Note: the PDK is modified. The flow below ran on ASAP7 with modified .lib files, in which the cells' delays, pin capacitances and power were randomly rescaled. The results are therefore not those of the original ASAP7. The other PDK files (.lef, .gds, wire RC) are unchanged.

--- src/rtl/sev_seg_scanner.sv ---
// -----------------------------------------------------------------------------
// sev_seg_scanner
//
// Time-multiplexes NUM_DIGITS hex digits onto one shared active-low segment bus
// with active-low anode strobes. Each digit is lit for SCAN_DIV clk cycles.
// Display data is double-buffered: a load writes the pending copy, which is
// copied to the active copy at the end of a full scan so a frame never tears.
//
// Parameters:
//   NUM_DIGITS  number of digits scanned (2..16)
//   SCAN_DIV    clk cycles each digit is lit (>= 2)
//   IDX_W       digit index width, derived from NUM_DIGITS (do not override)
//
// Ports:
//   clk         system clock
//   resetn      asynchronous active-low reset
//   load        one-cycle strobe capturing digits_in / dp_in / en_in
//   digits_in   hex nibbles, digit i at [4i+3:4i]
//   dp_in       decimal point request per digit, 1 = lit
//   en_in       digit enable, 0 = digit dark
//   Seg         active-low segments, Seg[0]=a .. Seg[6]=g
//   DP          active-low decimal point
//   AN          active-low anodes, at most one low
//   busy        a load is pending and not yet applied
//   frame_done  one-cycle pulse after the last digit of each scan
//
// Build option:
//   SEV_SEG_LZB_EN  when defined, leading zeros of the active copy are blanked
//                   (digit 0 is never blanked; disabled digits are skipped when
//                   deciding whether a zero is leading).
// -----------------------------------------------------------------------------
module sev_seg_scanner #(
    parameter int NUM_DIGITS = 8,
    parameter int SCAN_DIV   = 100000,
    parameter int IDX_W      = $clog2(NUM_DIGITS)
) (
    input  logic                    clk,
    input  logic                    resetn,
    input  logic                    load,
    input  logic [4*NUM_DIGITS-1:0] digits_in,
    input  logic [NUM_DIGITS-1:0]   dp_in,
    input  logic [NUM_DIGITS-1:0]   en_in,
    output logic [6:0]              Seg,
    output logic                    DP,
    output logic [NUM_DIGITS-1:0]   AN,
    output logic                    busy,
    output logic                    frame_done
);

    localparam int               DIV_W    = $clog2(SCAN_DIV);
    localparam logic [DIV_W-1:0] DIV_LAST = DIV_W'(SCAN_DIV - 1);
    localparam logic [IDX_W-1:0] IDX_LAST = IDX_W'(NUM_DIGITS - 1);

    logic [DIV_W-1:0]      div_cnt;
    logic [IDX_W-1:0]      idx;
    logic                  tick;
    logic                  boundary;

    logic [3:0]            pend_digit [NUM_DIGITS];
    logic [NUM_DIGITS-1:0] pend_dp;
    logic [NUM_DIGITS-1:0] pend_en;
    logic [3:0]            act_digit  [NUM_DIGITS];
    logic [NUM_DIGITS-1:0] act_dp;
    logic [NUM_DIGITS-1:0] act_en;

    logic [NUM_DIGITS-1:0] lzb_blank;
    logic                  lit;
    logic [6:0]            seg_nx;
    logic                  dp_nx;
    logic [NUM_DIGITS-1:0] an_nx;

    // Segment patterns, bit order g..a, active low.
    function automatic logic [6:0] hex_to_seg(input logic [3:0] h);
        logic [6:0] s;
        case (h)
            4'h0: s = 7'h40;
            4'h1: s = 7'h79;
            4'h2: s = 7'h24;
            4'h3: s = 7'h30;
            4'h4: s = 7'h19;
            4'h5: s = 7'h12;
            4'h6: s = 7'h02;
            4'h7: s = 7'h78;
            4'h8: s = 7'h00;
            4'h9: s = 7'h10;
            4'hA: s = 7'h08;
            4'hB: s = 7'h03;
            4'hC: s = 7'h46;
            4'hD: s = 7'h21;
            4'hE: s = 7'h06;
            default: s = 7'h0E;
        endcase
        return s;
    endfunction

    assign tick     = (div_cnt == DIV_LAST);
    assign boundary = tick && (idx == IDX_LAST);

    // Prescaler, scan index and end-of-frame pulse.
    always_ff @(posedge clk or negedge resetn) begin
        if (!resetn) begin
            div_cnt    <= '0;
            idx        <= '0;
            frame_done <= 1'b0;
        end else begin
            div_cnt    <= tick ? '0 : div_cnt + 1'b1;
            if (tick) begin
                idx <= (idx == IDX_LAST) ? '0 : idx + 1'b1;
            end
            frame_done <= boundary;
        end
    end

    // Double buffer. A load that lands on the boundary cycle bypasses the
    // pending stage and goes straight to active, so busy never spans a
    // frame for it and nothing is lost.
    always_ff @(posedge clk or negedge resetn) begin
        if (!resetn) begin
            for (int unsigned i = 0; i < NUM_DIGITS; i++) begin
                pend_digit[i] <= '0;
                act_digit[i]  <= '0;
            end
            pend_dp <= '0;
            pend_en <= '0;
            act_dp  <= '0;
            act_en  <= '0;
            busy    <= 1'b0;
        end else begin
            if (load) begin
                for (int unsigned i = 0; i < NUM_DIGITS; i++) begin
                    pend_digit[i] <= digits_in[4*i +: 4];
                end
                pend_dp <= dp_in;
                pend_en <= en_in;
            end

            if (boundary && load) begin
                for (int unsigned i = 0; i < NUM_DIGITS; i++) begin
                    act_digit[i] <= digits_in[4*i +: 4];
                end
                act_dp <= dp_in;
                act_en <= en_in;
                busy   <= 1'b0;
            end else if (boundary && busy) begin
                act_digit <= pend_digit;
                act_dp    <= pend_dp;
                act_en    <= pend_en;
                busy      <= 1'b0;
            end else if (load) begin
                busy <= 1'b1;
            end
        end
    end

`ifdef SEV_SEG_LZB_EN
    logic lzb_run;

    // Walk from the most significant digit down. lzb_run stays set while every
    // enabled digit seen so far is a zero with its decimal point clear.
    always_comb begin
        lzb_blank = '0;
        lzb_run   = 1'b1;
        for (int unsigned k = 1; k < NUM_DIGITS; k++) begin
            if (lzb_run && act_digit[NUM_DIGITS-k] == 4'h0 && !act_dp[NUM_DIGITS-k]) begin
                lzb_blank[NUM_DIGITS-k] = 1'b1;
            end
            if (act_en[NUM_DIGITS-k] &&
                (act_digit[NUM_DIGITS-k] != 4'h0 || act_dp[NUM_DIGITS-k])) begin
                lzb_run = 1'b0;
            end
        end
    end
`else
    assign lzb_blank = '0;
`endif

    // Output stage: computed from the current idx and registered, so anodes,
    // segments and DP all switch on the same edge.
    always_comb begin
        an_nx  = '1;
        seg_nx = 7'h7F;
        dp_nx  = 1'b1;
        lit    = act_en[idx] && !lzb_blank[idx];
        if (lit) begin
            an_nx[idx] = 1'b0;
            seg_nx     = hex_to_seg(act_digit[idx]);
            dp_nx      = !act_dp[idx];
        end
    end

    always_ff @(posedge clk or negedge resetn) begin
        if (!resetn) begin
            AN  <= '1;
            Seg <= 7'h7F;
            DP  <= 1'b1;
        end else begin
            AN  <= an_nx;
            Seg <= seg_nx;
            DP  <= dp_nx;
        end
    end

endmodule

--- config.mk ---
export PLATFORM = asap7
export DESIGN_NAME = sev_seg_scanner
export DESIGN_NICKNAME = d
export VERILOG_FILES = /design/src/rtl/sev_seg_scanner.sv
export SDC_FILE = /design/constraint.sdc
export NUM_CORES = 1
export LEC_CHECK = 0
export BUFFER_PORTS_ARGS = -buffer_cell BUFx2_ASAP7_75t_R
export CORE_AREA = 1 1 14.3 14.5
export CORNER = TC
export CTS_CLUSTER_DIAMETER = 20
export DETAILED_ROUTE_END_ITERATION = 7
export DIE_AREA = 0 0 15.3 15.5
export GPL_ROUTABILITY_DRIVEN = 1
export PLACE_DENSITY_LB_ADDON = 0.05
export SETUP_SLACK_MARGIN = 40.0
export SKIP_LAST_GASP = 1
export SYNTH_ARGS = -nofsm -noshare
export SYNTH_HDL_FRONTEND = slang
export SYNTH_SLANG_ARGS = --single-unit
export TC_NLDM_LIB_FILES = /design/modified/asap7sc7p5t_AO_RVT_TT_nldm_211120.lib /design/modified/asap7sc7p5t_INVBUF_RVT_TT_nldm_220122.lib /design/modified/asap7sc7p5t_OA_RVT_TT_nldm_211120.lib /design/modified/asap7sc7p5t_SIMPLE_RVT_TT_nldm_211120.lib /design/modified/asap7sc7p5t_SEQ_RVT_TT_nldm_220123.lib
--- constraint.sdc ---
# times in ps, capacitances in fF
create_clock -name clk -period 270 [get_ports clk]
set_clock_uncertainty 15 [all_clocks]
set_input_delay 13.5 -clock clk [delete_from_list [all_inputs] [get_ports clk]]
set_output_delay 13.5 -clock clk [all_outputs]
set_load 0.5 [all_outputs]
--- asap7_excerpts/config.mk ---
# From asap7/config.mk (excerpt)
# The design's config.mk overrides what is set with ?=.
export DONT_USE_CELLS          = *x1p*_ASAP7* *xp*_ASAP7*
export DONT_USE_CELLS          += SDF* ICG*
export MIN_ROUTING_LAYER       ?= M2
export MIN_CLK_ROUTING_LAYER   ?= M4
export MAX_ROUTING_LAYER       ?= M7
--- asap7_excerpts/tech.lef ---
# From asap7/lef/asap7_tech_1x_201209.lef (excerpt)
LAYER M1
  TYPE ROUTING ;
  DIRECTION VERTICAL ;
  PITCH 0.036 ;
  WIDTH 0.018 ;
END M1
LAYER M2
  TYPE ROUTING ;
  DIRECTION HORIZONTAL ;
  WIDTH 0.018 ;
  PITCH 0.045 0.036 ;
END M2
LAYER M3
  TYPE ROUTING ;
  DIRECTION VERTICAL ;
  PITCH 0.036 ;
  WIDTH 0.018 ;
END M3
LAYER M4
  TYPE ROUTING ;
  DIRECTION HORIZONTAL ;
  PITCH 0.048 ;
  WIDTH 0.024 ;
END M4
LAYER M5
  TYPE ROUTING ;
  DIRECTION VERTICAL ;
  PITCH 0.048 ;
  WIDTH 0.024 ;
END M5
LAYER M6
  TYPE ROUTING ;
  DIRECTION HORIZONTAL ;
  PITCH 0.064 ;
  WIDTH 0.032 ;
END M6
LAYER M7
  TYPE ROUTING ;
  DIRECTION VERTICAL ;
  PITCH 0.064 ;
  WIDTH 0.032 ;
  TYPE ROUTING ;
  DIRECTION VERTICAL ;
END M7
# From asap7/lef/asap7sc7p5t_28_R_1x_220121a.lef (excerpt)
SITE asap7sc7p5t
  CLASS CORE ;
  SIZE 0.054 BY 0.270 ;
END asap7sc7p5t
--- asap7_excerpts/setRC.tcl ---
# From asap7/setRC.tcl (excerpt)
# kohm/um and fF/um, for estimates until the routed wires are extracted.
set_layer_rc -layer M2 -resistance 4.62311E-02 -capacitance 1.84542E-01
set_layer_rc -layer M3 -resistance 3.63251E-02 -capacitance 1.53955E-01
set_layer_rc -layer M4 -resistance 2.03083E-02 -capacitance 1.89434E-01
set_layer_rc -layer M5 -resistance 1.93005E-02 -capacitance 1.71593E-01
set_layer_rc -layer M6 -resistance 1.18619E-02 -capacitance 1.76146E-01
set_layer_rc -layer M7 -resistance 1.25311E-02 -capacitance 1.47030E-01
set_wire_rc -signal -resistance 3.23151E-02 -capacitance 1.73323E-01
set_wire_rc -clock -resistance 5.13971E-02 -capacitance 1.44549E-01
--- asap7_excerpts/modified/cells.lib ---
/* modified .lib: these are not the original PDK's values */
/* An excerpt, not the whole library; the values are the modified ones that the flow read. It holds,
   for a selection of cell families, the type with the most total area after synthesis (run 1). Some
   cells of the worst setup path after synthesis (run 1) are included. Delay tables are given for
   some arcs of that path, cut to the rows and columns near its slews and loads. Of an arc's
   conditions, only those that set its delay on the path are kept. The other tables are samples, cut
   to their first index points. Units and nominal conditions, the same in each file, are given once.
   Everything else is left out. */
/* /design/modified/asap7sc7p5t_AO_RVT_TT_nldm_211120.lib (modified) */
library (asap7sc7p5t_AO_RVT_TT_nldm_211120) {
  delay_model : table_lookup;
  capacitive_load_unit (1,ff);
  leakage_power_unit : "1pW";
  time_unit : "1ps";
  voltage_unit : "1V";
  nom_voltage : 0.7;
  lu_table_template (delay_template_7x7_x1) {
    variable_1 : input_net_transition;
    variable_2 : total_output_net_capacitance;
  }
  power_lut_template (power_template_7x7_x1) {
    variable_1 : input_transition_time;
    variable_2 : total_output_net_capacitance;
  }
  cell (AO21x1_ASAP7_75t_R) {
    area : 0.08748;
    leakage_power () {
      value : 78.8665;
    }
    pin (Y) {
      direction : output;
      function : "(A1 * A2) + (B)";
      timing () {
        related_pin : "B";
        timing_sense : positive_unate;
        timing_type : combinational;
        when : "(!A1 * A2)";
        cell_fall (delay_template_7x7_x1) {
          index_1 ("5, 10");
          index_2 ("0.72, 1.44");
          values ( \
            "23.3072, 26.7245", \
            "24.7054, 28.1231" \
          );
        }
      }
      internal_power () {
        related_pin : "B";
        when : "(!A1 * !A2)";
        rise_power (power_template_7x7_x1) {
          index_1 ("5, 10, 20");
          index_2 ("0.72, 1.44");
          values ( \
            "0.133415, 0.138766", \
            "0.127924, 0.132973", \
            "0.122544, 0.126799" \
          );
        }
      }
    }
    pin (A1) {
      direction : input;
      capacitance : 0.422579;
    }
    pin (A2) {
      direction : input;
      capacitance : 0.433215;
    }
    pin (B) {
      direction : input;
      capacitance : 0.43376;
    }
  }
}
/* /design/modified/asap7sc7p5t_INVBUF_RVT_TT_nldm_220122.lib (modified) */
library (asap7sc7p5t_INVBUF_RVT_TT_nldm_211120) {
  lu_table_template (delay_template_7x7_x1) {
    variable_1 : input_net_transition;
    variable_2 : total_output_net_capacitance;
  }
  power_lut_template (power_template_7x7_x1) {
    variable_1 : input_transition_time;
    variable_2 : total_output_net_capacitance;
  }
  cell (BUFx2_ASAP7_75t_R) {
    area : 0.0729;
    leakage_power () {
      value : 125.512;
    }
    pin (Y) {
      direction : output;
      function : "A";
      internal_power () {
        related_pin : "A";
        rise_power (power_template_7x7_x1) {
          index_1 ("5, 10");
          index_2 ("1.44, 2.88");
          values ( \
            "0.236358, 0.247661", \
            "0.231401, 0.241766" \
          );
        }
      }
    }
    pin (A) {
      direction : input;
      capacitance : 0.395366;
    }
  }
  cell (BUFx3_ASAP7_75t_R) {
    area : 0.08748;
    pin (Y) {
      direction : output;
      function : "A";
      timing () {
        related_pin : "A";
        timing_sense : positive_unate;
        timing_type : combinational;
        cell_fall (delay_template_7x7_x1) {
          index_1 ("5, 10, 20");
          index_2 ("2.88, 5.76, 11.52");
          values ( \
            "13.7727, 16.5165, 21.371", \
            "15.0135, 17.7562, 22.6272", \
            "17.6926, 20.4201, 25.1676" \
          );
        }
      }
    }
    pin (A) {
      direction : input;
      capacitance : 0.465897;
    }
  }
  cell (INVx1_ASAP7_75t_R) {
    area : 0.04374;
    leakage_power () {
      value : 57.8094;
    }
    pin (Y) {
      direction : output;
      function : "!A";
      timing () {
        related_pin : "A";
        timing_sense : negative_unate;
        timing_type : combinational;
        cell_rise (delay_template_7x7_x1) {
          index_1 ("5, 10, 20");
          index_2 ("0.72, 1.44, 2.88");
          values ( \
            "4.76593, 6.79046, 10.7471", \
            "6.00256, 8.01497, 11.9459", \
            "7.99931, 10.5353, 14.6036" \
          );
        }
      }
    }
    pin (A) {
      direction : input;
      capacitance : 0.464946;
    }
  }
}
/* /design/modified/asap7sc7p5t_OA_RVT_TT_nldm_211120.lib (modified) */
library (asap7sc7p5t_OA_RVT_TT_nldm_211120) {
  lu_table_template (delay_template_7x7_x1) {
    variable_1 : input_net_transition;
    variable_2 : total_output_net_capacitance;
  }
  cell (OA21x2_ASAP7_75t_R) {
    area : 0.10206;
    leakage_power () {
      value : 197.382;
    }
    pin (Y) {
      direction : output;
      function : "(A1 * B) + (A2 * B)";
      timing () {
        related_pin : "B";
        timing_sense : positive_unate;
        timing_type : combinational;
        when : "(A1 * !A2)";
        cell_rise (delay_template_7x7_x1) {
          index_1 ("5, 10, 20");
          index_2 ("1.44, 2.88");
          values ( \
            "20.0494, 23.4329", \
            "21.1081, 24.49", \
            "23.2138, 26.5903" \
          );
        }
      }
    }
    pin (A1) {
      direction : input;
      capacitance : 0.449294;
    }
    pin (A2) {
      direction : input;
      capacitance : 0.473762;
    }
    pin (B) {
      direction : input;
      capacitance : 0.46385;
    }
  }
}
/* /design/modified/asap7sc7p5t_SIMPLE_RVT_TT_nldm_211120.lib (modified) */
library (asap7sc7p5t_SIMPLE_RVT_TT_nldm_211120) {
  lu_table_template (delay_template_7x7_x1) {
    variable_1 : input_net_transition;
    variable_2 : total_output_net_capacitance;
  }
  cell (AND2x2_ASAP7_75t_R) {
    area : 0.08748;
    leakage_power () {
      value : 173.752;
    }
    pin (Y) {
      direction : output;
      function : "(A * B)";
      timing () {
        related_pin : "A";
        timing_sense : positive_unate;
        timing_type : combinational;
        cell_rise (delay_template_7x7_x1) {
          index_1 ("5, 10, 20");
          index_2 ("1.44, 2.88, 5.76");
          values ( \
            "12.5578, 14.8735, 18.8967", \
            "13.3406, 15.6493, 19.688", \
            "14.8325, 17.1372, 21.1656" \
          );
        }
      }
    }
    pin (A) {
      direction : input;
      capacitance : 0.396327;
    }
    pin (B) {
      direction : input;
      capacitance : 0.431584;
    }
  }
  cell (MAJx2_ASAP7_75t_R) {
    area : 0.13122;
    leakage_power () {
      value : 163.212;
    }
    pin (Y) {
      direction : output;
      function : "(A * B) + (A * C) + (B * C)";
      timing () {
        related_pin : "A";
        timing_sense : positive_unate;
        timing_type : combinational;
        cell_rise (delay_template_7x7_x1) {
          index_1 ("5, 10");
          index_2 ("1.44, 2.88, 5.76");
          values ( \
            "17.8813, 21.0543, 26.4418", \
            "19.0985, 22.2652, 27.6524" \
          );
        }
      }
    }
    pin (A) {
      direction : input;
      capacitance : 0.472118;
    }
    pin (B) {
      direction : input;
      capacitance : 0.890891;
    }
    pin (C) {
      direction : input;
      capacitance : 0.757618;
    }
  }
  cell (NAND2x1_ASAP7_75t_R) {
    area : 0.08748;
    leakage_power () {
      value : 65.6896;
    }
    pin (Y) {
      direction : output;
      function : "(!A) + (!B)";
      timing () {
        related_pin : "B";
        timing_sense : negative_unate;
        timing_type : combinational;
        cell_rise (delay_template_7x7_x1) {
          index_1 ("10, 20, 40");
          index_2 ("0.72, 1.44, 2.88");
          values ( \
            "8.23122, 10.6666, 15.4243", \
            "10.7798, 13.5917, 18.3477", \
            "14.3985, 18.235, 24.2078" \
          );
        }
      }
    }
    pin (A) {
      direction : input;
      capacitance : 0.950576;
    }
    pin (B) {
      direction : input;
      capacitance : 0.950718;
    }
  }
  cell (NOR2x1_ASAP7_75t_R) {
    area : 0.08748;
    leakage_power () {
      value : 48.4171;
    }
    pin (Y) {
      direction : output;
      function : "(!A * !B)";
      timing () {
        related_pin : "A";
        timing_sense : negative_unate;
        timing_type : combinational;
        cell_rise (delay_template_7x7_x1) {
          index_1 ("5, 10");
          index_2 ("0.72, 1.44");
          values ( \
            "8.45149, 11.0064", \
            "9.82071, 12.3957" \
          );
        }
      }
    }
    pin (A) {
      direction : input;
      capacitance : 1.0314;
    }
    pin (B) {
      direction : input;
      capacitance : 1.0477;
    }
  }
  cell (OR2x2_ASAP7_75t_R) {
    area : 0.08748;
    pin (Y) {
      direction : output;
      function : "(A) + (B)";
      timing () {
        related_pin : "B";
        timing_sense : positive_unate;
        timing_type : combinational;
        cell_fall (delay_template_7x7_x1) {
          index_1 ("5, 10, 20");
          index_2 ("1.44, 2.88, 5.76");
          values ( \
            "15.2359, 17.5407, 21.3405", \
            "16.1461, 18.4401, 22.2553", \
            "18.3055, 20.5999, 24.4184" \
          );
        }
      }
    }
    pin (A) {
      direction : input;
      capacitance : 0.354702;
    }
    pin (B) {
      direction : input;
      capacitance : 0.364535;
    }
  }
  cell (OR3x1_ASAP7_75t_R) {
    area : 0.08748;
    leakage_power () {
      value : 83.9685;
    }
    pin (Y) {
      direction : output;
      function : "(A) + (B) + (C)";
    }
    pin (A) {
      direction : input;
      capacitance : 0.414056;
    }
    pin (B) {
      direction : input;
      capacitance : 0.387143;
    }
    pin (C) {
      direction : input;
      capacitance : 0.387344;
    }
  }
  cell (OR5x1_ASAP7_75t_R) {
    area : 0.11664;
    pin (Y) {
      direction : output;
      function : "(A) + (B) + (C) + (D) + (E)";
      timing () {
        related_pin : "E";
        timing_sense : positive_unate;
        timing_type : combinational;
        cell_fall (delay_template_7x7_x1) {
          index_1 ("20, 40, 80");
          index_2 ("1.44, 2.88, 5.76");
          values ( \
            "35.4704, 40.3479, 48.2937", \
            "37.6441, 42.5147, 50.4594", \
            "40.948, 45.8866, 53.9044" \
          );
        }
      }
    }
    pin (A) {
      direction : input;
      capacitance : 0.361663;
    }
    pin (B) {
      direction : input;
      capacitance : 0.328767;
    }
    pin (C) {
      direction : input;
      capacitance : 0.327604;
    }
    pin (D) {
      direction : input;
      capacitance : 0.328045;
    }
    pin (E) {
      direction : input;
      capacitance : 0.354161;
    }
  }
  cell (TIEHIx1_ASAP7_75t_R) {
    area : 0.04374;
    leakage_power () {
      value : 0.561173;
    }
    pin (H) {
      direction : output;
      function : "1";
    }
  }
  cell (XNOR2x2_ASAP7_75t_R) {
    area : 0.16038;
    leakage_power () {
      value : 144.288;
    }
    pin (Y) {
      direction : output;
      function : "(A * B) + (!A * !B)";
      timing () {
        related_pin : "A";
        timing_sense : positive_unate;
        timing_type : combinational;
        when : "B";
        cell_rise (delay_template_7x7_x1) {
          index_1 ("5, 10, 20");
          index_2 ("1.44, 2.88");
          values ( \
            "24.3551, 28.4654", \
            "25.6392, 29.7489", \
            "28.1395, 32.2357" \
          );
        }
      }
    }
    pin (A) {
      direction : input;
      capacitance : 0.729491;
    }
    pin (B) {
      direction : input;
      capacitance : 0.705261;
    }
  }
}
/* /design/modified/asap7sc7p5t_SEQ_RVT_TT_nldm_220123.lib (modified) */
library (asap7sc7p5t_SEQ_RVT_TT_nldm_220123) {
  lu_table_template (delay_template_7x7) {
    variable_1 : input_net_transition;
    variable_2 : total_output_net_capacitance;
  }
  power_lut_template (passive_power_template_7x1) {
    variable_1 : input_transition_time;
  }
  cell (DFFASRHQNx1_ASAP7_75t_R) {
    area : 0.37908;
    leakage_power () {
      value : 233.73;
    }
    pin (QN) {
      direction : output;
      function : "IQN";
      timing () {
        related_pin : "CLK";
        timing_sense : non_unate;
        timing_type : rising_edge;
        cell_fall (delay_template_7x7) {
          index_1 ("5, 10");
          index_2 ("0.72, 1.44, 2.88, 5.76");
          values ( \
            "48.131, 53.4824, 61.8388, 74.1937", \
            "49.7056, 55.0693, 63.4298, 75.7845" \
          );
        }
      }
    }
    pin (CLK) {
      direction : input;
      capacitance : 0.41198;
      internal_power () {
        when : "(!D * !RESETN * !SETN * !QN)";
        rise_power (passive_power_template_7x1) {
          index_1 ("5, 10, 20");
          values ( \
            "0.320417, 0.31693, 0.311074" \
          );
        }
      }
    }
    pin (D) {
      direction : input;
      capacitance : 0.499894;
    }
    pin (RESETN) {
      direction : input;
      capacitance : 0.658413;
    }
    pin (SETN) {
      direction : input;
      capacitance : 0.960711;
    }
    ff (IQN,IQNN) {
      clear : "!SETN";
      clocked_on : "CLK";
      next_state : "!D";
      preset : "!RESETN";
    }
  }
}
# results with the modified .lib
Use of the excerpt's cells after synthesis (run 1)
instances and area
  library cell      count  area (µm²)
  DFFASRHQNx1       134    50.797
  BUFx2             93     6.780
  AO21x1            76     6.648
  NAND2x1           61     5.336
  OA21x2            49     5.001
  NOR2x1            55     4.811
  AND2x2            30     2.624
  INVx1             36     1.575
  OR3x1             17     1.487
  OR2x2             10     0.875
  XNOR2x2           5      0.802
  BUFx3             4      0.350
  OR5x1             2      0.233
  MAJx2             1      0.131
  TIEHIx1           1      0.044
  other types (10)  51     6.255
  total             625    93.749

Cell delays on the worst setup path before layout (run 1)
No wires, ideal clock.

launch
  kind = register -> register
  clock arrival at the launching flip-flop = 0.0 ps

arc by arc
  library cell  pins     transitions  input transition (ps)  fanout  output load (fF)  arc delay (ps)  arrival at the output (ps)
  DFFASRHQNx1   CLK->QN  rise->fall   0.0                    5       2.73              59.4            59.4
  OR5x1         E->Y     fall->fall   34.1                   5       2.35              40.1            99.5
  OR2x2         B->Y     fall->fall   18.7                   3       1.54              18.2            117.7
  OR5x1         C->Y     fall->fall   7.8                    1       0.47              28.2            145.8
  BUFx3         A->Y     fall->fall   9.6                    6       3.31              15.3            161.2
  OR2x2         B->Y     fall->fall   8.9                    2       0.89              15.1            176.2
  AO21x1        B->Y     fall->fall   6.3                    1       0.40              22.1            198.4
  BUFx2         A->Y     fall->fall   9.0                    3       1.26              14.2            212.5
  BUFx3         A->Y     fall->fall   6.6                    10      7.26              18.2            230.7
  BUFx3         A->Y     fall->fall   15.1                   10      9.51              22.2            253.0
  NAND2x1       B->Y     fall->rise   18.7                   1       0.46              9.5             262.5
  OA21x2        B->Y     rise->rise   12.1                   1       0.50              19.3            281.8

end of the path
  data arrival time = 281.8 ps
  data required time = 237.9 ps
  path slack = -43.9 ps

# results with the modified .lib
==> impl_metrics.toml, run 1 <==
[floorplanning]
initial_core_util = 0.536
io-pin-count = 69
core_area_sq_um = 175
fp-row-count = 49
die_h_microns = 15.5
dieArea_sq_um = 237
die_width_microns = 15.3

[power]
p_per_area_nw_per_um2 = 11000
p_int_mw = 1.14
p_seq_frac = 0.413
peakVddDrop_v = 0.00396
pwr-share-comb = 0.104
p_total_mw = 1.41
p_leak_nw = 108
switchingPower_mw = 0.271
switching_share = 0.192
p_clk_frac = 0.484

[drt]
vias_per_cell = 6.07
drc = 0
vias = 6625
ant_nets = 0
wl_per_cell_microns = 1.71
finalWirelength_microns = 1870
dr.pass1.iters = 4
drtIter0Drc = 184

[clock_network]
clk_latency_ps = 53
cts_tree = "done"
tritoncts_num_sinks = 134
clockBufferDepth = 2
clockRootBuffer = "BUFx4"
htree_levels = 4
numCtsBuffers = 17
clk_pin_slew_ps = 10

[final_layout]
nNetsFinal = 1032
nFillCells = 876
drive_above_1_share = 0.486
antennaDiodeCount = 0
final_cell_mix = "220 x BUFx2, 134 x DFFASRHQNx1, 134 x TIEHIx1"
syn2layout_area_growth_pct = 37.1
final_common_cell = "BUFx2"

[outcome]
violations = "setup timing"
outcome = "finished with violations"

[yosys]
ys_seq_elements = 134
synth_flop_cell = "DFFASRHQNx1"
yosys_warnings = 1
synthCells = 625
synth.distinct_cells = 25
avgSynthCellArea_sq_um = 0.150
async_reset_ff_frac = 1.00
synth_area_sq_um = 93.7
yosysSeqAreaShare = 0.542

[timing]
finalHoldViolCount = 0
relSlewSlack = 0.436
rsz0062_at_grt = "true"
setup_viol = 42
drv_slew = 0
min_period_over_period = 1.01
tightest_slew_ps = 180
fmax_mhz = 3650
fin_crit_ps = 274
layout_setup_ws_ps = -3.81

[worst_setup_path]
startpoint_type = "register"
crit_required_ps = 289
max_stage_delay_ps = 51
critPathBufInv = 2
crit_path_cell_trace = "OR5x1 > OR2x2 > OR5x1 > OR2x2 > AO21x2 > BUFx6f > BUFx12f > NAND2x1 > OA21x2"
endpoint_kind = "register"
cp_data_arrival_time_ps = 293
critPathMaxFanout = 6
cpMaxStageDelayCell = "DFFASRHQNx1"
critPathKind = "reg -> reg"
crit_family = "simple AND/OR/NAND/NOR gates"

[global_route]
gr-total-overflow = 0
grt_pass1_wl_microns = 3070
grt_pass1_vias = 6469
grt_use_total = 0.100
grt_max_degree = 50

[placement]
portBuffers = 68
preCtsSetupSlack_ps = -7.71
dp_hpwl_microns = 1170
gp_congestion = 0.571

[hold_path]
hold_path.class = "in -> async"

[run]
maxCapViolCount = 0
[state kept, by name, summed over array words and instances (netlist names)]
name and count:
act_en 8, Seg 7, div_cnt 17, act_digit 32
pend_dp 8, act_dp 8, AN 8, idx 3
pend_en 8, DP 1, pend_digit 32, busy 1
frame_done 1
[final cells by class]
cell class                      instances  area [sq um]  area share
Tap cell                               98          2.86      0.0222
Clock buffer                           25          4.58      0.0356
Inverter                               36          1.88      0.0146
Multi-Input combinational cell        357          36.5       0.284
Clock inverter                          6         0.569     0.00442
Tie cell                              134          5.86      0.0456
Sequential cell                       134          50.8       0.395
Timing Repair Buffer                  301          25.5       0.199
[final timing paths]
| check | start | cells past startpoint | end | slack [ps] |
|---|---|---|---|---|
| min in group clk | dp_in[4] | 4 | act_dp[4] | 2 |
| setup reg to reg | div_cnt[3] | 9 | act_digit[6] | -4 |
| max in group asynchronous | resetn | 5 | Seg[0] | 140 |
| setup / recovery | div_cnt[3] | 9 | act_digit[6] | -4 |
| hold / removal | resetn | 6 | div_cnt[3] | 2 |
| hold reg to reg | div_cnt[0] | 1 | div_cnt[0] | 43 |
[metrics by stage]
step	instance area [sq um]	setup TNS [ps]	hold slack, ps	util	std cells
finish	129	-62.8	2.00	0.735	1091
detailed placement	107	-33.1	14.9	0.609	876
global route	129	-339	0.170	0.735	1091
global placement	107	-12.9	15.7	0.609	876
CTS	126	-52.1	0.173	0.720	1080
floorplan	102	-947	-26.0	-	758
[power groups by stage]
stage                     Sequential (mW)  Clock [mW]  Combinational (mW)
final                               0.582       0.682               0.146
after global routing                0.582       0.704               0.154
after CTS                           0.582       0.686               0.144
after detailed placement            0.590           0              0.0891
after global placement              0.590           0              0.0881
after floorplan                     0.590           0              0.0794
[kinds of logic after synthesis]
group	Yosys count	share of synthesized area
AO/OA/AOI/OAI	156	0.167
XOR/XNOR	10	0.0171
flip-flops	134	0.542
buffers and inverters	133	0.0928
adder cells (fa/ha/maj)	1	0.00140
other	1	0.000467
AND/OR/NAND/NOR	190	0.179
[tightest hold or removal path: cells and delay by family]
kind / cells / cell delay, ps
buf+inv: 6 / 81
[layer usage]
layer  global-route usage  wire, microns  vias to the layer above
M1                      -              -                     2559
M2                  0.226            661                     3632
M3                  0.210            984                      373
M4                 0.0245            170                       59
M5                 0.0292             53                        2
M6                      0              0                        0
M7                      0              0                        -
[repair_timing]
action / CTS / global route
gates cloned: 5 / 3
setup buffers: 17 / 6
endpoints found under the setup margin: 63 / 66
hold buffers: 151 / 2
resized for setup: 27 / 28
pin swaps: 17 / 15
hold endpoints to repair: 146 / 2
[synth_stat cells, types with 6 or more instances]
master	number	area, sq um
AND2x2	30	2.62
AND3x1	8	0.700
AO21x1	76	6.65
BUFx2	93	6.78
DFFASRHQNx1	134	50.8
INVx1	36	1.57
NAND2x1	61	5.34
NOR2x1	55	4.81
OA211x2	7	0.816
OA21x2	49	5.00
OA22x2	8	1.17
OAI21x1	7	0.816
OR2x2	10	0.875
OR3x1	17	1.49
OR4x1	6	0.612
(Power assumes the default switching activity.)
==> run 2: changes to the inputs <==
- GPL_TIMING_DRIVEN: not set -> 0
# results with the modified .lib
==> run 2 against run 1 <==
Effect of this change:
- the flow still finishes with violations (setup timing)
- sequential power hardly changed
- global-route usage is 0.83 points higher
- critical path depth is 2 higher
- final area is 5.6% higher
- utilization is 4.1 points higher
- non-clock buffer count is 72 higher
- critical path type unchanged
==> impl_metrics.toml, run 2 (synthesis results as in run 1) <==
[outcome]
outcome = "finished with violations"
violations = "setup timing"

[worst_setup_path]
critPathKind = "reg -> reg"
rr_worst_depth = 11
endpoint_kind = "register"
startpoint_type = "register"
max_stage_delay_ps = 52
cp_data_arrival_time_ps = 312
crit_path_cell_trace = "OR5x1 > OR2x2 > OR5x1 > BUFx6f > OR2x2 > AO21x1 > BUFx3 > BUFx12f > BUFx12f > NAND2x2 > OA21x2"
reg2reg_slack_ps = -22
startpoint = "div_cnt[1]"
cpMaxStageDelayCell = "DFFASRHQNx1"
timing.rr.end = "act_digit[30]"
crit_required_ps = 290
r2r_start = "div_cnt[1]"
endpoint = "act_digit[30]"
critPathMaxFanout = 5

[timing]
drv_slew = 0
fmax_mhz = 3430
setup_viol = 57
holdWs_ps = 1.76
rsz0062_at_grt = "true"
layout_setup_ws_ps = -21.7
relSlewSlack = 0.747
fin_crit_ps = 292
tightest_slew_ps = 81.0
finalHoldViolCount = 0
min_period_over_period = 1.08

[placement]
portBuffers = 67
gp_congestion = 0.556
dp_hpwl_microns = 1290
place_inst = 925

[final_layout]
final_cell_mix = "278 x BUFx2, 134 x DFFASRHQNx1, 134 x TIEHIx1"
antennaDiodeCount = 0
nNetsFinal = 1105
drive_above_1_share = 0.524
top_regs = "act_digit x32, pend_digit x32, div_cnt x17"
final_common_cell = "BUFx2"
syn2layout_area_growth_pct = 44.8
fin_cells = 1165

[global_route]
grt_pass1_wl_microns = 3290
grt_use_total = 0.108
grt_pass1_vias = 6894
grt_max_degree = 65
gr-total-overflow = 0

[drt]
drc = 0
vias_per_cell = 6.17
dr.pass1.iters = 4
drtIter0Drc = 171
wl_per_cell_microns = 1.78
finalWirelength_microns = 2080
ant_nets = 0
vias = 7193

[run]
maxCapViolCount = 0

[hold_path]
hold_path.class = "in -> reg"

[floorplanning]
dieArea_sq_um = 237
die_h_microns = 15.5
core_area_sq_um = 175
io-pin-count = 69
initial_core_util = 0.536
die_width_microns = 15.3
fp-row-count = 49

[power]
pwr-share-comb = 0.118
p_total_mw = 1.41
p_leak_nw = 120
switchingPower_mw = 0.279
p_per_area_nw_per_um2 = 10400
switching_share = 0.197
p_clk_frac = 0.471
p_int_mw = 1.14
peakVddDrop_v = 0.00452
p_seq_frac = 0.411

[clock_network]
clk_latency_ps = 54
numCtsBuffers = 17
tritoncts_num_sinks = 134
htree_levels = 4
cts_tree = "done"
clockBufferDepth = 2
clk_pin_slew_ps = 10
clockRootBuffer = "BUFx4"
-- run 2: cell types whose count changed in the layout (fill, tap and decap cells not counted), sizes merged --
cell	delta
INV	+4
CKINVDC	-1
BUF	+71
-- run 2: timing repair --
action | CTS | global route
setup buffers | 41 | 18
hold buffers | 132 | 10
gates resized for setup | 54 | 29
endpoints found under the setup margin | 67 | 68
hold endpoints to repair | 193 | 10
gates cloned | 5 | 2
pin swaps | 29 | 29
-- run 2: layout make-up --
type | count | area, sq um
Buffer | 97 | 8.75
Clock buffer | 24 | 4.34
Clock inverter | 8 | 0.685
Fill cell | 842 | 39.3
Inverter | 36 | 1.68
Multi-Input combinational cell | 357 | 37.0
Sequential cell | 134 | 50.8
Tap cell | 98 | 2.86
Tie cell | 134 | 5.86
Timing Repair Buffer | 276 | 23.7
Timing Repair inverter | 1 | 0.0875
-- run 2: how the worst min path moves through the flow --
stage / slack, ps / depth (start not counted) / from / end
after floorplan: -26 / 0 / resetn / AN[0]
after global placement: 22 / 2 / dp_in[4] / pend_dp[4]
after detailed placement: -1 / 1 / resetn / div_cnt[0]
after CTS: 0.06 / 5 / digits_in[17] / pend_digit[13]
after global routing: 0.005 / 5 / digits_in[12] / pend_digit[16]
final: 2 / 4 / load / pend_dp[4]
-- run 2: critical path, delay by kind of cell (launching register included) --
kind | cells | cell delay, ps
AOI/OAI and AO/OA | 2 | 44
buffers and inverters | 4 | 57
and+or+nand+nor | 5 | 101
DFF | 1 | 52
-- run 2: power by group through the flow --
stage	clock network, mW	logic (mW)	registers, mW
global placement	0	0.111	0.591
detailed placement	0	0.116	0.590
global route	0.688	0.175	0.582
floorplan	0	0.0794	0.590
CTS	0.669	0.162	0.582
finish	0.666	0.167	0.582
-- run 2: metal layers --
metal	GRT usage	wire length, microns	vias to the layer above
M1	-	-	2706
M2	0.234	705	4023
M3	0.231	1120	402
M4	0.0316	181	62
M5	0.0332	68	0
M6	0	0	0
M7	0	0	-
-- run 2: metrics by stage --
step | setup TNS, ps | setup WS (ps) | instance area [sq um] | utilization
after detailed placement | -1807 | -41.9 | 110 | 0.630
after floorplan | -947 | -25.1 | 102 | -
after CTS | -775 | -17.2 | 132 | 0.753
after global placement | -1600 | -37.5 | 110 | 0.627
after global routing | -1286 | -26.1 | 136 | 0.776
final | -995 | -21.7 | 136 | 0.776
==> run 3: changes to the inputs <==
- CORE_AREA: 1 1 14.3 14.5 -> 1 1 13.6 13.8
- DIE_AREA: 0 0 15.3 15.5 -> 0 0 14.6 14.8
- HOLD_SLACK_MARGIN: not set -> 12.0
- PLACE_DENSITY: not set -> 0.82
- PLACE_DENSITY_LB_ADDON: 0.05 -> not set
- clock period: 270 -> 285 ps (I/O delays scaled with it)
# results with the modified .lib
==> run 3 against run 2 <==
Effect of this change:
- the flow still finishes with violations (setup timing)
- worst setup slack gained 8.9 ps
- non-clock buffer count grew 10
- combinational power rose by 4%
- sequential cell count is the same
- clock power is 7.5% lower
- first-iteration DRC count is 4.7% lower
==> impl_metrics.toml, run 3 (synthesis results as in run 1) <==
[placement]
dp_hpwl_microns = 1270
gp_congestion = 0.561
portBuffers = 67
placed_area_sq_um = 110

[timing]
min_period_over_period = 1.04
tightest_slew_ps = 124
holdWs_ps = 10.2
rsz0062_at_grt = "true"
relSlewSlack = 0.613
fin_crit_ps = 298
layout_setup_ws_ps = -12.7
setup_viol = 55
drv_slew = 0
setup_tns_ps = -473
fmax_mhz = 3360
finalHoldViolCount = 0

[drt]
finalWirelength_microns = 2190
vias = 7408
vias_per_cell = 6.35
drtIter0Drc = 163
drc = 0
dr.pass1.iters = 4
ant_nets = 0
wl_per_cell_microns = 1.88

[final_layout]
final_common_cell = "BUFx2"
fin_util = 0.855
top_regs = "act_digit x32, pend_digit x32, div_cnt x17"
drive_above_1_share = 0.534
final_cell_mix = "313 x BUFx2, 134 x DFFASRHQNx1, 134 x TIEHIx1"
antennaDiodeCount = 0
final_area_sq_um = 136
syn2layout_area_growth_pct = 44.9
nNetsFinal = 1115

[floorplanning]
die_h_microns = 14.8
io-pin-count = 69
core_area_sq_um = 159
dieArea_sq_um = 216
initial_core_util = 0.590
die_width_microns = 14.6
fp-row-count = 47

[power]
p_seq_frac = 0.411
p_leak_nw = 117
peakVddDrop_v = 0.00450
p_per_area_nw_per_um2 = 9870
p_int_mw = 1.09
p_clk_frac = 0.459
switching_share = 0.191
switchingPower_mw = 0.256
pwr-share-comb = 0.129

[worst_setup_path]
rr_worst_depth = 11
reg2reg_slack_ps = -13
crit_required_ps = 306
cpMaxStageDelayCell = "DFFASRHQNx1"
max_stage_delay_ps = 53
crit_family = "simple AND/OR/NAND/NOR gates"
critPathBufInv = 4
timing.rr.end = "act_digit[1]"
endpoint_kind = "register"
cp_data_arrival_time_ps = 318
startpoint_type = "register"
crit_path_cell_trace = "OR5x1 > OR2x2 > OR5x1 > BUFx6f > OR2x2 > AO21x1 > BUFx3 > BUFx3 > BUFx12f > NAND2x1 > OA21x2"
critPathKind = "reg -> reg"
r2r_start = "div_cnt[0]"
critPathMaxFanout = 10

[clock_network]
clk_pin_slew_ps = 9
htree_levels = 4
tritoncts_num_sinks = 134
clockBufferDepth = 2
clk_latency_ps = 57
cts_tree = "done"
numCtsBuffers = 17
clockRootBuffer = "BUFx4"

[outcome]
outcome = "finished with violations"
violations = "setup timing"

[global_route]
gr-total-overflow = 0
grt_use_total = 0.122
grt_pass1_vias = 6993
grt_pass1_wl_microns = 3340
grt_max_degree = 57

[hold_path]
hold_path.class = "in -> reg"
hp-start = "dp_in[6]"
whs_path_depth = 6
hold_end = "pend_dp[6]"

[run]
maxCapViolCount = 0
==> run 3: cell types whose count changed in the layout (fill, tap and decap cells not counted), moves of 2 or more <==
cell     change
INVx5        -2
NOR2x1       +2
BUFx4        -5
NAND2x1     -11
NOR2x2       -2
BUFx3       -16
BUFx6f       -8
BUFx12f      +3
BUFx2       +35
NAND2x2     +11
==> run 3: how the worst max path moves through the flow <==
| stage | startpoint | endpoint | slack (ps) | cells after the start |
|---|---|---|---|---|
| 2_1_floorplan | div_cnt[1] | act_digit[24] | -10 | 11 |
| 3_3_place_gp | div_cnt[1] | act_digit[25] | -22 | 11 |
| 3_5_place_dp | div_cnt[1] | act_digit[25] | -25 | 11 |
| 4_1_cts | div_cnt[0] | act_digit[25] | -4 | 11 |
| 5_1_grt | div_cnt[0] | act_digit[1] | -20 | 11 |
| 6_report | div_cnt[0] | act_digit[1] | -13 | 11 |
==> run 3: power by group through the flow <==
stage / clock network [mW] / registers, mW / logic, mW
floorplan: 0 / 0.559 / 0.0752
CTS: 0.616 / 0.552 / 0.164
global placement: 0 / 0.560 / 0.104
finish: 0.616 / 0.551 / 0.173
global route: 0.634 / 0.552 / 0.180
detailed placement: 0 / 0.559 / 0.110
==> run 3: area by class of cell <==
class	instances	area [sq um]
clock inverter	4	0.292
multi-input combinational	357	37.3
tap	94	2.74
timing repair inverter	1	0.0875
inverter	36	1.68
timing repair buffer	286	23.8
fill	535	23.1
clock buffer	23	4.42
sequential	134	50.8
buffer	97	8.88
tie	134	5.86
==> run 3: repair_timing <==
item / CTS / global route
gates resized for setup: 49 / 33
cloned: 7 / 1
hold endpoints to repair: 230 / 18
setup buffers: 27 / 10
endpoints found under the setup margin: 63 / 63
pin swaps: 24 / 21
hold buffers: 154 / 19
==> run 3: metrics by stage <==
stage	power [mW]	instances	worst slack, ps
final	1.34	1166	-12.7
after CTS	1.33	1136	-4.09
after detailed placement	0.669	921	-25.1
after global routing	1.37	1166	-20.2
after floorplan	0.634	758	-10.1
after global placement	0.665	919	-21.6
==> run 3: routing by layer <==
layer | wire (microns) | vias up | global-route usage | share of wire
M7 | 0 | - | 0 | 0
M6 | 0 | 0 | 0 | 0
M5 | 52 | 0 | 0.0288 | 0.024
M4 | 233 | 72 | 0.0338 | 0.11
M3 | 1220 | 584 | 0.272 | 0.56
M2 | 684 | 4031 | 0.258 | 0.31
M1 | - | 2721 | - | -
==> run 3: worst min-delay path, stage by stage <==
cell and delay, ps:
BUFx2 11, BUFx2 12, BUFx2 12, AO21x1 19
BUFx2 13, BUFx2 13
